<file path="src/rtl/fc2_weight_loader_if.sv">
// rtl/fc2_weight_loader_if.sv - weight stream handshake bundle for fc2_weight_loader
interface fc2_weight_loader_if #(
    parameter int WEIGHT_WIDTH = 16
);
    logic                    s_valid;
    logic                    s_ready;
    logic [WEIGHT_WIDTH-1:0] s_data;
    logic                    s_last;

    modport master (output s_valid, output s_data, output s_last, input s_ready);
    modport slave  (input s_valid, input s_data, input s_last, output s_ready);
endinterface

</file>
<file path="src/rtl/fc2_weight_loader.sv">
// rtl/fc2_weight_loader.sv - streamed runtime loader for the fc2 packed weight array
module fc2_weight_loader #(
    parameter int NUM_FEATURES = 16,
    parameter int NUM_NEURONS  = 16,
    parameter int WEIGHT_WIDTH = 16,
    parameter int ADDR_WIDTH   = $clog2(NUM_FEATURES),
    parameter int DATA_WIDTH   = NUM_NEURONS * WEIGHT_WIDTH,
    parameter int DEPTH        = NUM_FEATURES * NUM_NEURONS
) (
    input  logic                  clk,
    input  logic                  rst,
    input  logic                  start,
    fc2_weight_loader_if.slave    s,
    output logic                  busy,
    output logic                  done,
    output logic                  error,
    output logic                  weights_valid,
    input  logic [ADDR_WIDTH-1:0] rd_addr,
    output logic [DATA_WIDTH-1:0] rd_data
);
    localparam int PTR_W = $clog2(DEPTH);

    localparam logic [1:0] IDLE = 2'd0;
    localparam logic [1:0] LOAD = 2'd1;
    localparam logic [1:0] DONE = 2'd2;
    localparam logic [1:0] ERR  = 2'd3;

    logic [1:0]              state;
    logic [PTR_W-1:0]        wr_ptr;
    logic                    ready_q;
    logic                    accept;
    logic                    at_end;
    logic [WEIGHT_WIDTH-1:0] mem [DEPTH];

    assign s.s_ready = ready_q;
    assign accept    = s.s_valid & ready_q;
    assign at_end    = (wr_ptr == PTR_W'(DEPTH - 1));

    // Control FSM: framing of a load, handshake and status flags
    always_ff @(posedge clk or posedge rst) begin
        if (rst) begin
            state         <= IDLE;
            wr_ptr        <= '0;
            ready_q       <= 1'b0;
            busy          <= 1'b0;
            done          <= 1'b0;
            error         <= 1'b0;
            weights_valid <= 1'b0;
        end else begin
            done <= 1'b0;
            case (state)
                LOAD: begin
                    if (accept) begin
                        wr_ptr <= wr_ptr + 1'b1;
                        if (at_end || s.s_last) begin
                            ready_q <= 1'b0;
                            busy    <= 1'b0;
                            if (at_end && s.s_last) begin
                                state         <= DONE;
                                done          <= 1'b1;
                                weights_valid <= 1'b1;
                            end else begin
                                state <= ERR;
                                error <= 1'b1;
                            end
                        end
                    end
                end
                default: begin
                    // IDLE, DONE and ERR all restart a fresh load on start
                    if (start) begin
                        state         <= LOAD;
                        wr_ptr        <= '0;
                        ready_q       <= 1'b1;
                        busy          <= 1'b1;
                        error         <= 1'b0;
                        weights_valid <= 1'b0;
                    end
                end
            endcase
        end
    end

    // Weight array write port; contents deliberately survive reset
    always_ff @(posedge clk) begin
        if (accept) begin
            mem[wr_ptr] <= s.s_data;
        end
    end

    // Packed read: first word of each group of NUM_NEURONS lands in the top lane
    always_comb begin
        rd_data = '0;
        for (int i = 0; i < NUM_NEURONS; i++) begin
            rd_data[i*WEIGHT_WIDTH +: WEIGHT_WIDTH] =
                mem[PTR_W'(rd_addr) * PTR_W'(NUM_NEURONS) + PTR_W'(NUM_NEURONS - 1 - i)];
        end
    end
endmodule

</file>
<file path="src/flat_wrapper.sv">
// flat-port wrapper written by rule: the top's interface ports become plain ports
module fc2_weight_loader_flat 
#(
    parameter int NUM_FEATURES = 16,
    parameter int NUM_NEURONS  = 16,
    parameter int WEIGHT_WIDTH = 16,
    parameter int ADDR_WIDTH   = $clog2(NUM_FEATURES),
    parameter int DATA_WIDTH   = NUM_NEURONS * WEIGHT_WIDTH,
    parameter int DEPTH        = NUM_FEATURES * NUM_NEURONS
)
  (clk, rst, start, busy, done, error, weights_valid, rd_addr, rd_data, s_s_valid, s_s_data, s_s_last, s_s_ready);
  fc2_weight_loader_if #(.WEIGHT_WIDTH(WEIGHT_WIDTH)) s_i ();
  input  logic clk;
  input  logic rst;
  input  logic start;
  output logic busy;
  output logic done;
  output logic error;
  output logic weights_valid;
  input  logic [ADDR_WIDTH-1:0] rd_addr;
  output logic [DATA_WIDTH-1:0] rd_data;
  input wire logic [$bits(s_i.s_valid)-1:0] s_s_valid;
  input wire logic [$bits(s_i.s_data)-1:0] s_s_data;
  input wire logic [$bits(s_i.s_last)-1:0] s_s_last;
  output wire logic [$bits(s_i.s_ready)-1:0] s_s_ready;
  assign s_i.s_valid = s_s_valid;
  assign s_i.s_data = s_s_data;
  assign s_i.s_last = s_s_last;
  assign s_s_ready = s_i.s_ready;
  fc2_weight_loader #(.NUM_FEATURES(NUM_FEATURES), .NUM_NEURONS(NUM_NEURONS), .WEIGHT_WIDTH(WEIGHT_WIDTH), .ADDR_WIDTH(ADDR_WIDTH), .DATA_WIDTH(DATA_WIDTH), .DEPTH(DEPTH)) u_core (.clk(clk), .rst(rst), .start(start), .s(s_i), .busy(busy), .done(done), .error(error), .weights_valid(weights_valid), .rd_addr(rd_addr), .rd_data(rd_data));
endmodule
</file>
<file path="config.mk">
export PLATFORM = asap7
export DESIGN_NAME = fc2_weight_loader_flat
export DESIGN_NICKNAME = d
export VERILOG_FILES = /design/src/rtl/fc2_weight_loader_if.sv /design/src/rtl/fc2_weight_loader.sv /design/src/flat_wrapper.sv
export SDC_FILE = /design/constraint.sdc
export NUM_CORES = 2
export LEC_CHECK = 0
export BUFFER_PORTS_ARGS = -buffer_cell BUFx2_ASAP7_75t_R
export CAP_MARGIN = 20
export CORE_ASPECT_RATIO = 0.9
export CORE_MARGIN = 0.5
export CORE_UTILIZATION = 57
export CORNER = TC
export CTS_CLUSTER_DIAMETER = 15
export DETAILED_ROUTE_END_ITERATION = 8
export GPL_TIMING_DRIVEN = 0
export PLACE_DENSITY = 0.87
export SKIP_CTS_REPAIR_TIMING = 1
export SLEW_MARGIN = 20
export SYNTH_ARGS = -nofsm -noshare
export SYNTH_HDL_FRONTEND = slang
export SYNTH_SLANG_ARGS = --single-unit
export TNS_END_PERCENT = 1
</file>
<file path="constraint.sdc">
# times in ps, capacitances in fF
create_clock -name clk -period 300 [get_ports clk]
set_input_delay 45 -clock clk [delete_from_list [all_inputs] [get_ports clk]]
set_output_delay 45 -clock clk [all_outputs]
set_load 2 [all_outputs]
</file>
==> results.py <==
metrics = {
    "power_and_ir_drop": {
        "leakagePower_nw": 2900,
        "powerDensity_nw_per_um2": 12900,
        "ir_worst_vdd_uv": 8140,
    },
    "sta": {
        "setup_viol": 4350,
        "fmax_mhz": 2030,
        "fin_ws_ps": -192,
        "final_hold_viol_count": 10,
        "fin_crit_ps": 492,
        "rsz0062_at_grt": "yes",
        "final-max-slew-violation-count": 0,
        "fin_skew_ps": 31.1,
        "hold_ws_ps": -2.97,
        "period_share_pct": 164,
        "tightest_slew_ps": 188,
        "max_slew_margin_pct": 41.3,
    },
    "global_routing": {
        "grt_pass1_wl_um": 163000,
        "grt_pass1_vias": 184000,
        "grt_max_degree": 28,
        "track_usage_pct": 30.1,
        "grt_overflow": 0,
    },
    "route": {
        "finalWirelength_um": 133000,
        "num_vias": 242000,
        "first_iter_violations": 9726,
        "final_antenna_net_count": 0,
        "viasPerCell": 10.8,
        "first_pass_iters": 8,
        "routedWlPerCell_um": 5.90,
        "drc": 0,
    },
    "finish": {
        "insertedDiodeCount": 0,
        "final_common_cell": "DFFHQNx1",
        "syn2layout_area_growth_pct": 6.49,
        "drive_above_1_share_pct": 29.0,
        "postLayoutCellArea_um2": 2930,
        "mostFrequentLayoutCells": "DFFHQNx1 (4095), AO21x1 (4077), NOR2x1 (2839), NAND2x1 (2098), BUFx2 (1700)",
        "final_nets": 21600,
    },
    "flow_run": {
        "maxCapViolations": 0,
    },
    "worst_setup_path": {
        "startpoint_type": "input pin",
        "worstPathArrival_ps": 447,
        "cp_data_required_time_ps": 255,
        "crit_end": "rd_data[245]",
        "endpoint_kind": "output port",
        "ff2ff_setup_slack_ps": -149,
        "reg2regPathDepth": 6,
        "startpoint": "rd_addr[0]",
        "crit_type": "input pin to output port",
        "cp_max_fo": 10,
        "rr_endpoint": "u_core.mem[229][15]",
        "r2r_start": "u_core.busy",
    },
    "floorplan": {
        "die_w_um": 74.3,
        "fp-row-count": 244,
        "coreArea_um2": 4820,
        "die_height_um": 66.9,
        "initial_utilization_pct": 57.1,
        "pin_count": 286,
        "die-area_um2": 4970,
    },
    "run_status": {
        "violations": "negative hold slack, negative setup slack",
        "status": "complete, but fails checks",
    },
    "min_path": {
        "hold_path.class": "input pin to asynchronous set/reset pin",
    },
    "synth": {
        "syn_inst": 21000,
        "async_flop_share_pct": 0.341,
        "synth_seq_area_share_pct": 43.6,
        "ys.warnings.count": 1,
        "ys_seq_elements": 4110,
        "ys_types": 42,
        "synth_area_um2": 2750,
        "yosys_most_used_dff": "DFFHQNx1",
        "syn_area_per_cell_um2": 0.131,
    },
    "placed_design": {
        "dp_slack_ps": -224,
        "gp_congestion": 0.889,
        "portBuffers": 266,
        "dp_hpwl_um": 102000,
        "placed_area_um2": 2800,
    },
    "clock_network": {
        "worstSkewPairLatency_ps": 159,
        "cts-root-buf": "BUFx16f",
        "cts_sinks": 4110,
        "h-tree-depth": 4,
        "path_clk_slew_ps": 19,
        "cts_buffers": 212,
        "cts_tree": "done",
        "clockBufferDepth": 4,
    },
}
## routing by layer
metal	global-route usage (%)	wire, um
M3	48.5	49000
M4	32.1	35700
M7	0.226	405
M6	6.07	5440
M5	20.1	15800
M2	48.0	26200
## sequential cells by signal (all words and copies together), names as in the netlist
signal	count
u_core.wr_ptr	8
u_core.error	1
u_core.busy	1
u_core.weights_valid	1
u_core.mem	4096
u_core.done	1
u_core.state	2
## area by class of cell
class / count / area, um^2
well taps: 734 / 21.4
flip-flops and latches: 4110 / 1200
repair buffers: 356 / 27.8
multi-input cells: 13900 / 1350
clock inverters: 58 / 7.90
tie cells: 14 / 0.612
repair inverters: 1 / 0.0875
fillers: 21800 / 1890
clock buffers: 324 / 111
plain buffers: 2151 / 183
inverters: 796 / 35.2
## per-stage QoR
stage / utilization [%] / hold WS (ps) / std cells / setup TNS [ps] / total power [mW]
finish: 60.8 / -2.97 / 22500 / -388252 / 37.7
global route: 60.8 / -0.818 / 22500 / -357193 / 37.5
CTS: 60.4 / -97.1 / 22400 / -329858 / 36.8
detailed placement: 58.0 / 51.1 / 22000 / -290700 / 23.2
global placement: 58.0 / 50.5 / 22000 / -280731 / 23.1
floorplan: - / 49.4 / 21000 / -1675 / 21.4
## cells in the mapped netlist, types with 19 or more instances
library cell / number / share of area [%]
AND2x2: 766 / 2.4
AND2x4: 149 / 0.79
AND3x1: 403 / 1.3
AND4x1: 140 / 0.52
AO21x1: 4081 / 13
AO32x1: 20 / 0.085
AO33x2: 193 / 1.0
AOI211x1: 429 / 2.7
AOI21x1: 19 / 0.080
BUFx2: 1580 / 4.2
BUFx3: 407 / 1.3
BUFx4f: 70 / 0.30
BUFx6f: 90 / 0.48
DFFHQNx1: 4096 / 43
INVx1: 786 / 1.2
NAND2x1: 2099 / 6.7
NAND2x2: 21 / 0.11
NOR2x1: 2839 / 9.0
OA211x2: 911 / 3.9
OA21x2: 661 / 2.4
OA33x2: 242 / 1.3
OAI21x1: 434 / 1.8
OR2x2: 433 / 1.4
OR3x1: 25 / 0.079
OR4x1: 36 / 0.13
## critical path, stage by stage
cell and delay, ps:
BUFx6f 17, INVx8 27, BUFx4f 45, BUFx2 69
OA211x2 43, AOI211x1 33, OA33x2 74, BUFx2 30
## worst min-delay path by stage
| stage | start | cells after the start | to |
|---|---|---|---|
| 6_report | rst | 8 | u_core.error |
| 5_1_grt | s_s_data[11] | 4 | u_core.mem[154][11] |
| 4_1_cts | rst | 2 | u_core.error |
| 3_5_place_dp | u_core.mem[146][1] | 1 | u_core.mem[146][1] |
| 3_3_place_gp | u_core.mem[45][7] | 1 | u_core.mem[45][7] |
| 2_1_floorplan | u_core.mem[45][7] | 1 | u_core.mem[45][7] |
## where the power goes
group          internal, mW  switching, mW
combinational          1.94           3.48
clock                  8.31           6.23
sequential             17.2          0.559
## logic make-up (layout without fill, tap and decap cells)
group                  Yosys count  after routing  share of synthesized area, %
buffers and inverters         2947           3686                          7.56
flip-flops                    4110           4110                          43.6
other                            1             14                       0.00159
XOR/XNOR                         1              1                       0.00582
AO/OA/AOI/OAI                 7006           7006                          26.4
AND/OR/NAND/NOR               6930           6930                          22.5
(Power assumes the default switching activity.)
